--- src/rtl/local_mem_ch_mon_pkg.sv ---
// Shared types and constants for the local memory channel calibration monitor.
package local_mem_ch_mon_pkg;

    localparam int unsigned STATE_W       = 3;
    localparam int unsigned RST_PULSE_LEN = 16;
    localparam int unsigned PULSE_W       = $clog2(RST_PULSE_LEN);
    localparam int unsigned RETRY_W       = 4;

    typedef enum logic [STATE_W-1:0] {
        ST_IDLE     = 3'd0,
        ST_WAIT_CAL = 3'd1,
        ST_READY    = 3'd2,
        ST_FAIL     = 3'd3,
        ST_TIMEOUT  = 3'd4
    } ch_state_e;

endpackage

--- src/rtl/local_mem_ch_fsm.sv ---
// Calibration tracker for one memory channel: reset pulse, timeout and result states.
// Optional retry from FAIL/TIMEOUT is enabled by LOCAL_MEM_CH_MON_RETRY_EN.
module local_mem_ch_fsm
    import local_mem_ch_mon_pkg::*;
#(
    parameter int unsigned TIMEOUT_CYCLES = 1048576,
    parameter int unsigned MAX_RETRY      = 3
) (
    input  logic      clk,
    input  logic      rst_n,
    input  logic      enable,
    input  logic      cal_success,
    input  logic      cal_fail,
    input  logic      retry_req,
    output logic      rst_req,
    output logic      ready,
    output ch_state_e state,
    output ch_state_e state_nxt_c
`ifdef LOCAL_MEM_CH_MON_RETRY_EN
    ,
    output logic [RETRY_W-1:0] retry_cnt
`endif
);

    localparam int unsigned      CNT_W    = $clog2(TIMEOUT_CYCLES);
    localparam logic [CNT_W-1:0] CNT_LAST = CNT_W'(TIMEOUT_CYCLES - 1);

    logic [CNT_W-1:0]   cnt;
    logic [PULSE_W-1:0] pulse_cnt;
    logic               cal_ok;
    logic               cal_bad;
    logic               start_cal;

    // Calibration results are meaningless while the EMIF is still held in reset.
    assign cal_ok  = cal_success && !rst_req;
    assign cal_bad = cal_fail && !rst_req;

    always_comb begin
        state_nxt_c = state;
        start_cal   = 1'b0;
        if (!enable) begin
            state_nxt_c = ST_IDLE;
        end else begin
            case (state)
                ST_IDLE: begin
                    state_nxt_c = ST_WAIT_CAL;
                    start_cal   = 1'b1;
                end
                ST_WAIT_CAL: begin
                    if (cal_bad)               state_nxt_c = ST_FAIL;
                    else if (cal_ok)           state_nxt_c = ST_READY;
                    else if (cnt == CNT_LAST)  state_nxt_c = ST_TIMEOUT;
                end
                ST_READY: begin
                    if (!cal_success || cal_fail) state_nxt_c = ST_FAIL;
                end
                ST_FAIL, ST_TIMEOUT: begin
`ifdef LOCAL_MEM_CH_MON_RETRY_EN
                    if (retry_req && (retry_cnt < RETRY_W'(MAX_RETRY))) begin
                        state_nxt_c = ST_WAIT_CAL;
                        start_cal   = 1'b1;
                    end
`else
                    state_nxt_c = state;
`endif
                end
                default: state_nxt_c = ST_IDLE;
            endcase
        end
    end

    always_ff @(posedge clk or negedge rst_n) begin
        if (!rst_n) begin
            state     <= ST_IDLE;
            ready     <= 1'b0;
            rst_req   <= 1'b0;
            cnt       <= '0;
            pulse_cnt <= '0;
        end else begin
            state <= state_nxt_c;
            ready <= (state_nxt_c == ST_READY);
            if (start_cal) begin
                cnt       <= '0;
                rst_req   <= 1'b1;
                pulse_cnt <= PULSE_W'(RST_PULSE_LEN - 1);
            end else begin
                if ((state == ST_WAIT_CAL) && (cnt != '1)) cnt <= cnt + CNT_W'(1);
                if (state_nxt_c != ST_WAIT_CAL) begin
                    rst_req <= 1'b0;
                end else if (rst_req) begin
                    if (pulse_cnt == '0) rst_req <= 1'b0;
                    else                 pulse_cnt <= pulse_cnt - PULSE_W'(1);
                end
            end
        end
    end

`ifdef LOCAL_MEM_CH_MON_RETRY_EN
    // Retry budget is only restored by going through IDLE.
    always_ff @(posedge clk or negedge rst_n) begin
        if (!rst_n)                          retry_cnt <= '0;
        else if (state_nxt_c == ST_IDLE)     retry_cnt <= '0;
        else if (start_cal && (state != ST_IDLE)) retry_cnt <= retry_cnt + RETRY_W'(1);
    end
`else
    logic unused_retry;
    assign unused_retry = retry_req & (MAX_RETRY != 0);
`endif

endmodule

--- src/rtl/local_mem_ch_mon.sv ---
// Multi-channel EMIF calibration monitor with aggregate ready/error flags.
// Define LOCAL_MEM_CH_MON_RETRY_EN to allow CSR retries and expose retry_cnt.
module local_mem_ch_mon
    import local_mem_ch_mon_pkg::*;
#(
    parameter int unsigned NUM_CH         = 4,
    parameter int unsigned TIMEOUT_CYCLES = 1048576,
    parameter int unsigned MAX_RETRY      = 3
) (
    input  logic                      clk,
    input  logic                      rst_n,
    input  logic [NUM_CH-1:0]         ch_enable,
    input  logic [NUM_CH-1:0]         cal_success,
    input  logic [NUM_CH-1:0]         cal_fail,
    input  logic [NUM_CH-1:0]         retry_req,
    output logic [NUM_CH-1:0]         ch_rst_req,
    output logic [STATE_W*NUM_CH-1:0] ch_state,
    output logic [NUM_CH-1:0]         ch_ready,
    output logic                      all_ready,
    output logic                      any_error
`ifdef LOCAL_MEM_CH_MON_RETRY_EN
    ,
    output logic [RETRY_W*NUM_CH-1:0] retry_cnt
`endif
);

    ch_state_e state_q   [NUM_CH];
    ch_state_e state_nxt [NUM_CH];
    logic      all_ready_c;
    logic      any_error_c;

    for (genvar gi = 0; gi < NUM_CH; gi++) begin : g_ch
        local_mem_ch_fsm #(
            .TIMEOUT_CYCLES (TIMEOUT_CYCLES),
            .MAX_RETRY      (MAX_RETRY)
        ) u_fsm (
            .clk         (clk),
            .rst_n       (rst_n),
            .enable      (ch_enable[gi]),
            .cal_success (cal_success[gi]),
            .cal_fail    (cal_fail[gi]),
            .retry_req   (retry_req[gi]),
            .rst_req     (ch_rst_req[gi]),
            .ready       (ch_ready[gi]),
            .state       (state_q[gi]),
            .state_nxt_c (state_nxt[gi])
`ifdef LOCAL_MEM_CH_MON_RETRY_EN
            ,
            .retry_cnt   (retry_cnt[gi*RETRY_W +: RETRY_W])
`endif
        );
        assign ch_state[gi*STATE_W +: STATE_W] = state_q[gi];
    end

    // Aggregates are formed from next states so they line up with the per-channel registers.
    always_comb begin
        all_ready_c = |ch_enable;
        any_error_c = 1'b0;
        for (int unsigned i = 0; i < NUM_CH; i++) begin
            if (ch_enable[i] && (state_nxt[i] != ST_READY)) all_ready_c = 1'b0;
            if ((state_nxt[i] == ST_FAIL) || (state_nxt[i] == ST_TIMEOUT)) any_error_c = 1'b1;
        end
    end

    always_ff @(posedge clk or negedge rst_n) begin
        if (!rst_n) begin
            all_ready <= 1'b0;
            any_error <= 1'b0;
        end else begin
            all_ready <= all_ready_c;
            any_error <= any_error_c;
        end
    end

endmodule

--- config.mk ---
export PLATFORM = asap7
export DESIGN_NAME = local_mem_ch_mon
export DESIGN_NICKNAME = d
export VERILOG_FILES = /design/src/rtl/local_mem_ch_mon_pkg.sv /design/src/rtl/local_mem_ch_fsm.sv /design/src/rtl/local_mem_ch_mon.sv
export SDC_FILE = /design/constraint.sdc
export NUM_CORES = 1
export LEC_CHECK = 0
export ABC_CLOCK_PERIOD_IN_PS = 565
export BUFFER_PORTS_ARGS = -buffer_cell BUFx2_ASAP7_75t_R
export CORE_MARGIN = 1
export CORE_UTILIZATION = 66
export CORNER = BC
export CTS_CLUSTER_DIAMETER = 8
export DETAILED_ROUTE_END_ITERATION = 10
export PLACE_DENSITY = 0.95
export REMOVE_ABC_BUFFERS = 1
export SLEW_MARGIN = 20
export SYNTH_ARGS = -nofsm -noshare
export SYNTH_HDL_FRONTEND = slang
export SYNTH_SLANG_ARGS = --single-unit
--- constraint.sdc ---
# times in ps, capacitances in fF
create_clock -name clk -period 565 [get_ports clk]
set_input_delay 56.5 -clock clk [delete_from_list [all_inputs] [get_ports clk]]
set_output_delay 56.5 -clock clk [all_outputs]
set_load 2 [all_outputs]
==> key figures, run 1 <==
Global routing
  – Grt total ovfl: 0
  – Largest net degree at the start of global routing: 70
  – Vias in the first global route: between 5000 and 6000
  – First-pass GRT wire length: approximately 2.7 mm
  – Gr usage total: a little over a tenth

CTS
  – Clock buffer count from CTS: 17
  – CTS sink cnt: around 120
  – CTS tree: done
  – Root Buffer: BUFx4
  – Skew-Pair Late Insertion Delay: roughly 62 ps
  – CTS max path bufs: 2
  – Post-CTS Repair Setup Buffers: 0
  – H-tree lvl count: 4
  – Worst-path clk slew: between 10 and 15 ps

Timing
  – Slew headroom: 56.8%
  – Layout Skew: 4.16 ps
  – Final setup fails: 0
  – Final hold vios: 0
  – Achievable Freq: roughly 3.5 GHz
  – Setup TNS: 0 ps
  – Setup slack after layout: roughly 280 ps
  – Tightest Pin Transition: roughly 140 ps
  – Tcrit/Tclk final: between 50% and 60%
  – Slew Limit Fails: 0
  – Tmin final: 283 ps
  – RSZ-0062 raised after global routing: no

Synthesis
  – Synth top cells by count: DFFASRHQNx1 (118), AND3x1 (58), INVx1 (43), AND2x2 (41), OR3x1 (41)
  – Post-Syn Area per Cell: 0.152 um^2
  – Register bit total from synthesis: 118
  – Async set-reset flop share out of synthesis: between 90% and 100%
  – Yosys top cell by area: DFFASRHQNx1
  – Sequential area share after synthesis: about half
  – Ys flop type: DFFASRHQNx1
  – Post-synth cell types: 35
  – Cell area after synthesis: between 90 and 100 um^2
  – Yosys top cell area share: 48.5%
  – Leading post-synthesis cells by cell area: DFFASRHQNx1 (48%), AND3x1 (5.5%), XOR2x2 (4.9%), OAI21x1 (4.4%), AND2x2 (3.9%)
  – Yosys warning count: 1
  – Top-count cell post-synth: DFFASRHQNx1
  – Post-Syn Instances: between 600 and 700

Pwr
  – Sw Share: a little under a third
  – Maximum vdd ir drop: around 3900 uV
  – Sequential group share of total power: between 30% and 40%
  – Clk pwr share: between 40% and 50%
  – P_sw: 0.254 mW
  – Pwr/cell area: approximately 8000 mW/mm^2
  – Internal: approximately 0.58 mW
  – Leakage: ~52 nW
  – Gate power share: 18.7%

Critical path
  – CP delay by family, top: simple AND/OR/NAND/NOR gates
  – Worst path slowest cell: DFFASRHQNx1
  – CP Data Required Time: 611 ps
  – Cell mode on critical path: OR5x1
  – Worst setup SP type: register
  – R2R depth: 6
  – Crit-path cells: OR5x1 > OR4x1 > OAI21x1 > OR5x1 > OR2x2 > AND3x1
  – Worst Setup SP: g_ch[3].u_fsm.cnt[0]
  – Worst reg2reg path startpoint: g_ch[3].u_fsm.cnt[0]
  – Critical path depth: 6
  – Worst Path Arrival: about 330 ps
  – Worst path max stage delay: between 50 and 60 ps
  – Crit. End Element: register
  – Worst path bufs/invs: 0
  – WS Path Type: register to register
  – Worst-path fanout max: 17

Route
  – ANT nets after route: 0
  – Remaining DRCs: 0
  – First-iteration detailed-routing DRC count: about 240
  – Via count: 6285
  – Vias per cell: between 7 and 8
  – WL per Instance: 1.93 um
  – Post-Route WL: 1.65 mm
  – Drt first pass iters: 4

Die
  – Starting density of the core: roughly 68%
  – Die height: 13.8 um
  – IO Count: 40
  – DIE AREA: approximately 190 um^2
  – Core Box Area: between 100 and 150 um^2
  – Die width: 13.8 um
  – Num rows: 43

Cells and area
  – Share of layout cells above drive strength 1: between 20% and 30%
  – Layout area overhead: 15.8%
  – Nets: around 780
  – Fin util: 78.2%
  – Non-Filler Instances: ~860
  – # diodes: 0

Run
  – Max-cap violations: 0

Place
  – Gpl congestion: 0.529
  – Buffers on Ports: 35
  – Placed insts: between 800 and 900
  – Hpwl dp: between 1 and 1.5 mm
  – Setup WS pre-CTS: 292 ps

Worst hold path
  – HP Start: ch_enable[0]
  – Hold/Removal Path Class: input pin to register
  – Hold path cells: 2

Outcome
  – Status: complete, no violations
-- kinds of logic after synthesis --
family                 count (synthesis)  synth area share, %
buffers and inverters                 71                 4.42
AND/OR/NAND/NOR                      287                 29.1
flip-flops                           118                 48.5
AO/OA/AOI/OAI                        100                 12.8
XOR/XNOR                              30                 5.21
other                                  1               0.0474
-- power groups by stage --
stage	registers, mW	clock network (mW)	logic (mW)
floorplan	0.283	0	0.125
global placement	0.287	0	0.150
detailed placement	0.288	0	0.153
CTS	0.284	0.397	0.154
global route	0.287	0.407	0.163
finish	0.285	0.395	0.157
-- per-layer routing --
metal / vias up / global-route usage (%) / routed length (um)
M5: 0 / 3.03 / 31
M2: 3472 / 24.0 / 543
M6: 0 / 0 / 0
M7: - / 0 / 0
M4: 38 / 2.91 / 180
M3: 458 / 23.1 / 897
M1: 2317 / - / -
-- cell usage in the layout (no fill, tap or decap), types with 5 or more instances in the layout --
cell type    netlist  final
NOR2x1            15     15
XOR2x2            28     28
INVx1             43     43
BUFx10             0     16
OA211x2           12     12
AO32x1             5      5
AND3x1            58     58
NAND2x1           40     40
OAI21x1           35     35
AOI211x1           7      7
AND4x1             8      8
OA21x2            17     17
BUFx2             23     39
OR5x1             12     12
AND2x2            41     41
AO21x1            14     14
DFFASRHQNx1      118    118
OR3x1             41     41
AOI21x1            7      7
BUFx12             0      5
TIEHIx1            1    118
OR2x2             21     21
OR4x1             33     33
-- through the flow --
step                hold slack, ps  area [um^2]  total power [mW]
global route                  8.91          107             0.857
floorplan                     36.2         95.2             0.408
global placement              37.4          100             0.436
CTS                           11.1          106             0.835
finish                        12.3          107             0.837
detailed placement            37.9          100             0.441
-- flip-flops by register name, summed over array words and instances (netlist names) --
signal,cells
g_ch.u_fsm.state,12
all_ready,1
any_error,1
g_ch.u_fsm.rst_req,4
g_ch.u_fsm.pulse_cnt,16
g_ch.u_fsm.cnt,80
g_ch.u_fsm.ready,4
-- timing repair --
| action | in CTS | in global routing |
|---|---|---|
| gates resized for setup | 0 | 0 |
| hold buffers | 0 | 3 |
| endpoints found under the setup margin | 0 | 0 |
| hold endpoints to repair | 0 | 5 |
-- final timing paths --
path                                     endpoint  slack (ps)
max                         g_ch[3].u_fsm.cnt[18]         282
min                        g_ch[0].u_fsm.state[0]          12
max reg2reg                 g_ch[3].u_fsm.cnt[18]         282
min reg2reg                 g_ch[2].u_fsm.cnt[19]          38
max in group asynchronous   g_ch[3].u_fsm.cnt[10]         408
min in group asynchronous   g_ch[3].u_fsm.cnt[12]          14
-- cell type report --
cell class,instances,area (um^2)
inverter,44,1.94
multi-input combinational,417,43.4
sequential,118,44.7
fill,583,29.8
clock inverter,4,0.321
timing repair buffer,41,3.50
tap,86,2.51
clock buffer,27,5.31
tie,118,5.16
No activity file was read; power rests on OpenSTA's default activity.
==> run 2, diff against run 1 <==
--- a/config.mk
+++ b/config.mk
@@ -5,14 +5,14 @@
 export SDC_FILE = /design/constraint.sdc
 export NUM_CORES = 1
 export LEC_CHECK = 0
-export ABC_CLOCK_PERIOD_IN_PS = 565
+export ABC_CLOCK_PERIOD_IN_PS = 268
 export BUFFER_PORTS_ARGS = -buffer_cell BUFx2_ASAP7_75t_R
 export CORE_MARGIN = 1
-export CORE_UTILIZATION = 66
+export CORE_UTILIZATION = 61
 export CORNER = BC
 export CTS_CLUSTER_DIAMETER = 8
 export DETAILED_ROUTE_END_ITERATION = 10
-export PLACE_DENSITY = 0.95
+export PLACE_DENSITY = 0.91
 export REMOVE_ABC_BUFFERS = 1
 export SLEW_MARGIN = 20
 export SYNTH_ARGS = -nofsm -noshare
==> constraint.sdc (replaced) <==
# times in ps, capacitances in fF
create_clock -name clk -period 268 [get_ports clk]
set_input_delay 26.8 -clock clk [delete_from_list [all_inputs] [get_ports clk]]
set_output_delay 26.8 -clock clk [all_outputs]
set_load 2 [all_outputs]
==> key figures, run 2 (same netlist as run 1, synthesis figures left out) <==
Die
  – IO Count: 40 (unchanged)
  – Core Box Area: 149 um^2 (was 137 um^2)
  – Starting density of the core: 61.9% (was 67.5%)
  – DIE AREA: 204 um^2 (was 191 um^2)
  – Num rows: 45 (was 43)
  – Die height: 14.3 um (was 13.8 um)
  – Die width: 14.3 um (was 13.8 um)

Pwr
  – Sequential group share of total power: 31.8% (was 34.0%)
  – P_sw: 0.541 mW (was 0.254 mW)
  – Pwr/cell area: 16900 mW/mm^2 (was 7830 mW/mm^2)
  – Internal: 1.30 mW (was 0.582 mW)
  – Leakage: 54.2 nW (was 52.1 nW)
  – Clk pwr share: 48.0% (was 47.2%)
  – Gate power share: 20.1% (was 18.7%)
  – Sw Share: 29.4% (was 30.4%)
  – Maximum vdd ir drop: 6160 uV (was 3870 uV)

Route
  – Post-Route WL: 1.68 mm (was 1.65 mm)
  – WL per Instance: 1.91 um (was 1.93 um)
  – First-iteration detailed-routing DRC count: 257 (was 237)
  – Remaining DRCs: 0 (unchanged)
  – Vias per cell: 7.39 (was 7.35)
  – Drt first pass iters: 4 (unchanged)
  – ANT nets after route: 0 (unchanged)
  – Via count: 6521 (was 6285)

Global routing
  – GR Layer Usage M4: 2.96% (was 2.91%)
  – Gr usage total: 10.2% (was 10.8%)
  – Vias in the first global route: 6065 (was 5846)
  – M3 Usage GRT: 22.2% (was 23.1%)
  – M2 usage in global routing: 22.4% (was 24.0%)
  – First-pass GRT wire length: 2.81 mm (was 2.74 mm)
  – Grt total ovfl: 0 (unchanged)
  – Global routing's busiest layer: M2 (unchanged)
  – Largest net degree at the start of global routing: 44 (was 70)

Critical path
  – CP Data Required Time: 313 ps (was 611 ps)
  – CP delay by family, top: simple AND/OR/NAND/NOR gates (unchanged)
  – Worst path bufs/invs: 0 (unchanged)
  – WS Path Type: register to register (unchanged)
  – Crit. End Element: register (unchanged)
  – Worst Path Arrival: 307 ps (was 329 ps)
  – Crit-path cells: OR5x1 > OR4x1 > OAI21x1 > OR4x1 > XOR2x2 > AND2x2 (was OR5x1 > OR4x1 > OAI21x1 > OR5x1 > OR2x2 > AND3x1)
  – Worst-path fanout max: 11 (was 17)
  – Worst setup SP type: register (unchanged)
  – Worst path max stage delay: 49 ps (was 54 ps)
  – Cell mode on critical path: OR4x1 (was OR5x1)
  – R2R depth: 6 (unchanged)
  – Worst path slowest cell: DFFASRHQNx1 (unchanged)
  – Critical path depth: 6 (unchanged)

CTS
  – CTS max path bufs: 2 (unchanged)
  – Skew-Pair Late Insertion Delay: 62 ps (about the same)
  – CTS tree: done (unchanged)
  – Hold bufs inserted after CTS: 10 (was 0)
  – Root Buffer: BUFx4 (unchanged)
  – Post-CTS Resized: 0 (unchanged)
  – CTS sink cnt: 118 (unchanged)
  – H-tree lvl count: 4 (unchanged)
  – Clock buffer count from CTS: 17 (unchanged)
  – Post-CTS Repair Setup Buffers: 0 (unchanged)
  – Worst-path clk slew: 11 ps (was 10 ps)

Cells and area
  – # fillers: 635 (was 583)
  – Share of layout cells above drive strength 1: 29.0% (was 26.9%)
  – Most flop-heavy register: g_ch.u_fsm.cnt (unchanged)
  – Top flop regs: g_ch.u_fsm.cnt x80, g_ch.u_fsm.pulse_cnt x16, g_ch.u_fsm.state x12 (unchanged)
  – Largest register FFs: 80 (unchanged)
  – Layout area overhead: 18.1% (was 15.8%)
  – # diodes: 0 (unchanged)
  – Commonest cells after routing, fill and taps aside: DFFASRHQNx1 (118), TIEHIx1 (118), AND3x1 (58), BUFx2 (48), INVx1 (43) (was DFFASRHQNx1 (118), TIEHIx1 (118), AND3x1 (58), INVx1 (43))
  – Register Area: 44.7 um^2 (unchanged)
  – Multi-input gate area: 43.4 um^2 (unchanged)
  – Nets: 797 (was 775)

Outcome
  – Status: finished, violations left (was complete, no violations)
  – Failing checks: hold timing

Timing
  – Tcrit/Tclk final: 97.6% (was 50.1%)
  – Layout Skew: 3.78 ps (was 4.16 ps)
  – Setup TNS: 0 ps (unchanged)
  – Tightest Pin Transition: 163 ps (was 138 ps)
  – Final hold vios: 1 (was 0)
  – Fin Hold WS: -0.245 ps (was 12.3 ps)
  – Final setup fails: 0 (unchanged)
  – RSZ-0062 raised after global routing: no (unchanged)
  – Slew Limit Fails: 0 (unchanged)
  – Tmin final: 261 ps (was 283 ps)
  – Achievable Freq: 3.82 GHz (was 3.53 GHz)
  – Setup slack after layout: 6.53 ps (was 282 ps)
  – Slew headroom: 49.2% (was 56.8%)

Place
  – Gpl congestion: 0.534 (was 0.529)
  – Setup WS pre-CTS: 14.8 ps (was 292 ps)
  – Buffers on Ports: 35 (unchanged)
  – Hpwl dp: 1.18 mm (was 1.14 mm)

Worst hold path
  – Hold/Removal Path Class: input pin to asynchronous set/reset pin (was input pin to register)

Run
  – Max-cap violations: 0 (unchanged)
[run 2: cell count changes in the layout (fill, tap and decap cells not counted), sizes merged]
cell / before / now
BUF: 68 / 93
INV: 48 / 46
[run 2: final cells by class]
| cell class | instances | share of cell area (%) |
|---|---|---|
| sequential | 118 | 41.1 |
| inverter | 44 | 1.78 |
| multi-input combinational | 417 | 39.8 |
| clock buffer | 30 | 5.38 |
| timing repair buffer | 63 | 4.62 |
| tie | 118 | 4.74 |
| tap | 90 | 2.41 |
| clock inverter | 2 | 0.161 |
[run 2: final timing paths]
kind / start / end / slack, ps
setup / recovery: g_ch[3].u_fsm.cnt[3] / g_ch[3].u_fsm.cnt[13] / 7
hold / removal: rst_n / g_ch[0].u_fsm.cnt[16] / -0.2
setup reg to reg: g_ch[3].u_fsm.cnt[3] / g_ch[3].u_fsm.cnt[13] / 7
hold reg to reg: g_ch[2].u_fsm.cnt[19] / g_ch[2].u_fsm.cnt[19] / 38
max in group asynchronous: rst_n / g_ch[3].u_fsm.cnt[6] / 175
min in group clk: cal_fail[2] / g_ch[2].u_fsm.state[1] / 2
[run 2: power by group through the flow]
stage	Sequential, mW	Combinational, mW	Clock, mW
2_1_floorplan	0.597	0.264	0
3_5_place_dp	0.594	0.361	0
6_report	0.586	0.370	0.885
5_1_grt	0.589	0.385	0.912
3_3_place_gp	0.591	0.353	0
4_1_cts	0.586	0.367	0.887
[run 2: metal layers]
layer  routed length (um)  up-vias
M7                      0        -
M6                      0        0
M5                     27        0
M4                    172       37
M3                    919      453
M2                    565     3669
M1                      -     2362
[run 2: per-stage QoR]
step,power [mW],util [%],hold WS (ps),std cells,area (um^2)
3_5_place_dp,0.955,68.6,37.6,840,102
2_1_floorplan,0.861,-,9.90,697,95.2
4_1_cts,1.84,73.1,1.15,882,109
5_1_grt,1.89,73.1,1.62,882,109
3_3_place_gp,0.944,68.6,37.3,840,102
6_report,1.84,73.1,-0.245,882,109
==> run 3, diff against run 2 <==
--- a/config.mk
+++ b/config.mk
@@ -7,12 +7,11 @@
 export LEC_CHECK = 0
 export ABC_CLOCK_PERIOD_IN_PS = 268
 export BUFFER_PORTS_ARGS = -buffer_cell BUFx2_ASAP7_75t_R
-export CORE_MARGIN = 1
 export CORE_UTILIZATION = 61
 export CORNER = BC
 export CTS_CLUSTER_DIAMETER = 8
 export DETAILED_ROUTE_END_ITERATION = 10
-export PLACE_DENSITY = 0.91
+export PLACE_DENSITY = 0.82
 export REMOVE_ABC_BUFFERS = 1
 export SLEW_MARGIN = 20
 export SYNTH_ARGS = -nofsm -noshare
==> key figures, run 3 (same netlist as run 1, synthesis figures left out) <==
Global routing
  – Gr usage total: 9.82% (was 10.2%)
  – Grt total ovfl: 0 (unchanged)
  – Vias in the first global route: 5738 (was 6065)
  – First-pass GRT wire length: 2.67 mm (was 2.81 mm)
  – Largest net degree at the start of global routing: 53 (was 44)

Cells and area
  – Commonest cells after routing, fill and taps aside: DFFASRHQNx1 (118), TIEHIx1 (118), AND3x1 (58), BUFx2 (49), INVx1 (43) (was DFFASRHQNx1 (118), TIEHIx1 (118), AND3x1 (58), BUFx2 (48), INVx1 (43))
  – Layout area overhead: 17.3% (was 18.1%)
  – # fillers: 708 (was 635)
  – # diodes: 0 (unchanged)
  – Most flop-heavy register: g_ch.u_fsm.cnt (unchanged)
  – Fin util: 72.7% (was 73.1%)
  – Share of layout cells above drive strength 1: 29.3% (was 29.0%)
  – Largest register FFs: 80 (unchanged)
  – Nets: 800 (was 797)
  – Multi-input gate area: 43.4 um^2 (unchanged)
  – Register Area: 44.7 um^2 (unchanged)
  – Top flop regs: g_ch.u_fsm.cnt x80, g_ch.u_fsm.pulse_cnt x16, g_ch.u_fsm.state x12 (unchanged)

Place
  – Gpl congestion: 0.565 (was 0.534)
  – Buffers on Ports: 35 (unchanged)
  – Hpwl dp: 1.14 mm (was 1.18 mm)

Critical path
  – Worst-path fanout max: 11 (unchanged)
  – Worst setup SP type: register (unchanged)
  – CP Data Required Time: 313 ps (about the same)
  – Crit. End Element: register (unchanged)
  – Worst Path Arrival: 299 ps (was 307 ps)
  – WS Path Type: register to register (unchanged)

Timing
  – Final setup fails: 0 (unchanged)
  – RSZ-0062 raised after global routing: no (unchanged)
  – Final hold vios: 0 (was 1)
  – Setup TNS: 0 ps (unchanged)
  – Slew Limit Fails: 0 (unchanged)
  – Tmin final: 254 ps (was 261 ps)
  – Achievable Freq: 3.94 GHz (was 3.82 GHz)
  – Tcrit/Tclk final: 94.7% (was 97.6%)
  – Tightest Pin Transition: 118 ps (was 163 ps)
  – Slew headroom: 63.2% (was 49.2%)
  – Layout Skew: 3.94 ps (was 3.78 ps)

Pwr
  – Sequential group share of total power: 34.2% (was 31.8%)
  – Leakage: 53.3 nW (was 54.2 nW)
  – Maximum vdd ir drop: 5510 uV (was 6160 uV)
  – Clk pwr share: 45.0% (was 48.0%)
  – Internal: 1.17 mW (was 1.30 mW)
  – Pwr/cell area: 15900 mW/mm^2 (was 16900 mW/mm^2)
  – Sw Share: 32.1% (was 29.4%)
  – P_sw: 0.553 mW (was 0.541 mW)
  – Gate power share: 20.8% (was 20.1%)

Die
  – Die height: 14.3 um (unchanged)
  – Starting density of the core: 61.9% (unchanged)
  – DIE AREA: 204 um^2 (unchanged)
  – Die width: 14.3 um (unchanged)
  – IO Count: 40 (unchanged)
  – Num rows: 45 (unchanged)
  – Core Box Area: 149 um^2 (unchanged)

Route
  – WL per Instance: 1.79 um (was 1.91 um)
  – ANT nets after route: 0 (unchanged)
  – Vias per cell: 7.07 (was 7.39)
  – First-iteration detailed-routing DRC count: 161 (was 257)
  – Remaining DRCs: 0 (unchanged)
  – Via count: 6257 (was 6521)
  – Post-Route WL: 1.58 mm (was 1.68 mm)
  – Drt first pass iters: 4 (unchanged)

CTS
  – Skew-Pair Late Insertion Delay: 62 ps (about the same)
  – Root Buffer: BUFx4 (unchanged)
  – Clock buffer count from CTS: 17 (unchanged)
  – CTS max path bufs: 2 (unchanged)
  – Post-CTS Repair Setup Buffers: 0 (unchanged)
  – Worst-path clk slew: 11 ps (about the same)
  – CTS tree: done (unchanged)
  – H-tree lvl count: 4 (unchanged)
  – CTS sink cnt: 118 (unchanged)

Worst hold path
  – Hold/Removal Path Class: input pin to register (was input pin to asynchronous set/reset pin)

Outcome
  – Status: complete, no violations (was finished, violations left)

Run
  – Max-cap violations: 0 (unchanged)
## run 3: changes by cell type in the layout (fill, tap and decap cells not counted), moves of 2 or more
| cell | change |
|---|---|
| BUFx12 | -6 |
| BUFx3 | +2 |
| BUFx6f | -2 |
| INVx3 | +2 |
| INVx4 | +4 |
## run 3: worst paths after layout
kind	startpoint	endpoint	slack, ps	depth (start not counted)
min	cal_success[2]	g_ch[2].u_fsm.state[1]	3	4
max	g_ch[3].u_fsm.cnt[1]	g_ch[3].u_fsm.cnt[11]	14	6
max in group asynchronous	rst_n	g_ch[2].u_fsm.cnt[19]	223	4
min in group asynchronous	rst_n	g_ch[1].u_fsm.cnt[1]	6	4
max reg2reg	g_ch[3].u_fsm.cnt[1]	g_ch[3].u_fsm.cnt[11]	14	6
min reg2reg	g_ch[1].u_fsm.pulse_cnt[3]	g_ch[1].u_fsm.pulse_cnt[3]	39	1
## run 3: metrics by stage
stage	setup slack (ps)	hold WS, ps	area (um^2)	total power, mW	std cells
2_1_floorplan	15.2	9.90	95.2	0.861	697
3_3_place_gp	22.3	37.5	102	0.940	840
3_5_place_dp	19.5	38.1	102	0.948	840
4_1_cts	16.0	0.691	108	1.73	885
5_1_grt	7.17	0.522	108	1.77	885
6_report	14.3	2.81	108	1.72	885
## run 3: timing repair
action                                 in CTS  in global routing
hold buffers                               13                  0
gates resized for setup                     0                  0
endpoints found under the hold margin      31                  0
setup endpoints to repair                   0                  0
## run 3: area by class of cell
class	count	area share, %
Clock buffer	23	4.15
Clock inverter	9	0.714
Inverter	44	1.79
Multi-Input combinational cell	417	40.1
Sequential cell	118	41.3
Tap cell	90	2.42
Tie cell	118	4.77
Timing Repair Buffer	66	4.74
## run 3: layer usage
metal | GRT usage [%] | wire length [um] | vias to the layer above
M7 | 0 | 0 | -
M6 | 0 | 0 | 0
M5 | 2.79 | 30 | 0
M4 | 2.70 | 141 | 36
M3 | 20.3 | 839 | 365
M2 | 22.2 | 573 | 3488
M1 | - | - | 2368
## run 3: power by group through the flow
stage               sequential (mW)  combinational [mW]  clock [mW]
finish                        0.589               0.358       0.775
global route                  0.593               0.375       0.804
CTS                           0.588               0.357       0.782
detailed placement            0.597               0.350           0
global placement              0.594               0.346           0
floorplan                     0.597               0.264           0
## run 3: critical path, stage by stage, from the launching register on
cell	delay, ps
DFFASRHQNx1	50
OR5x1	45
OR4x1	38
OAI21x1	35
OR4x1	27
XOR2x2	27
AND2x2	14
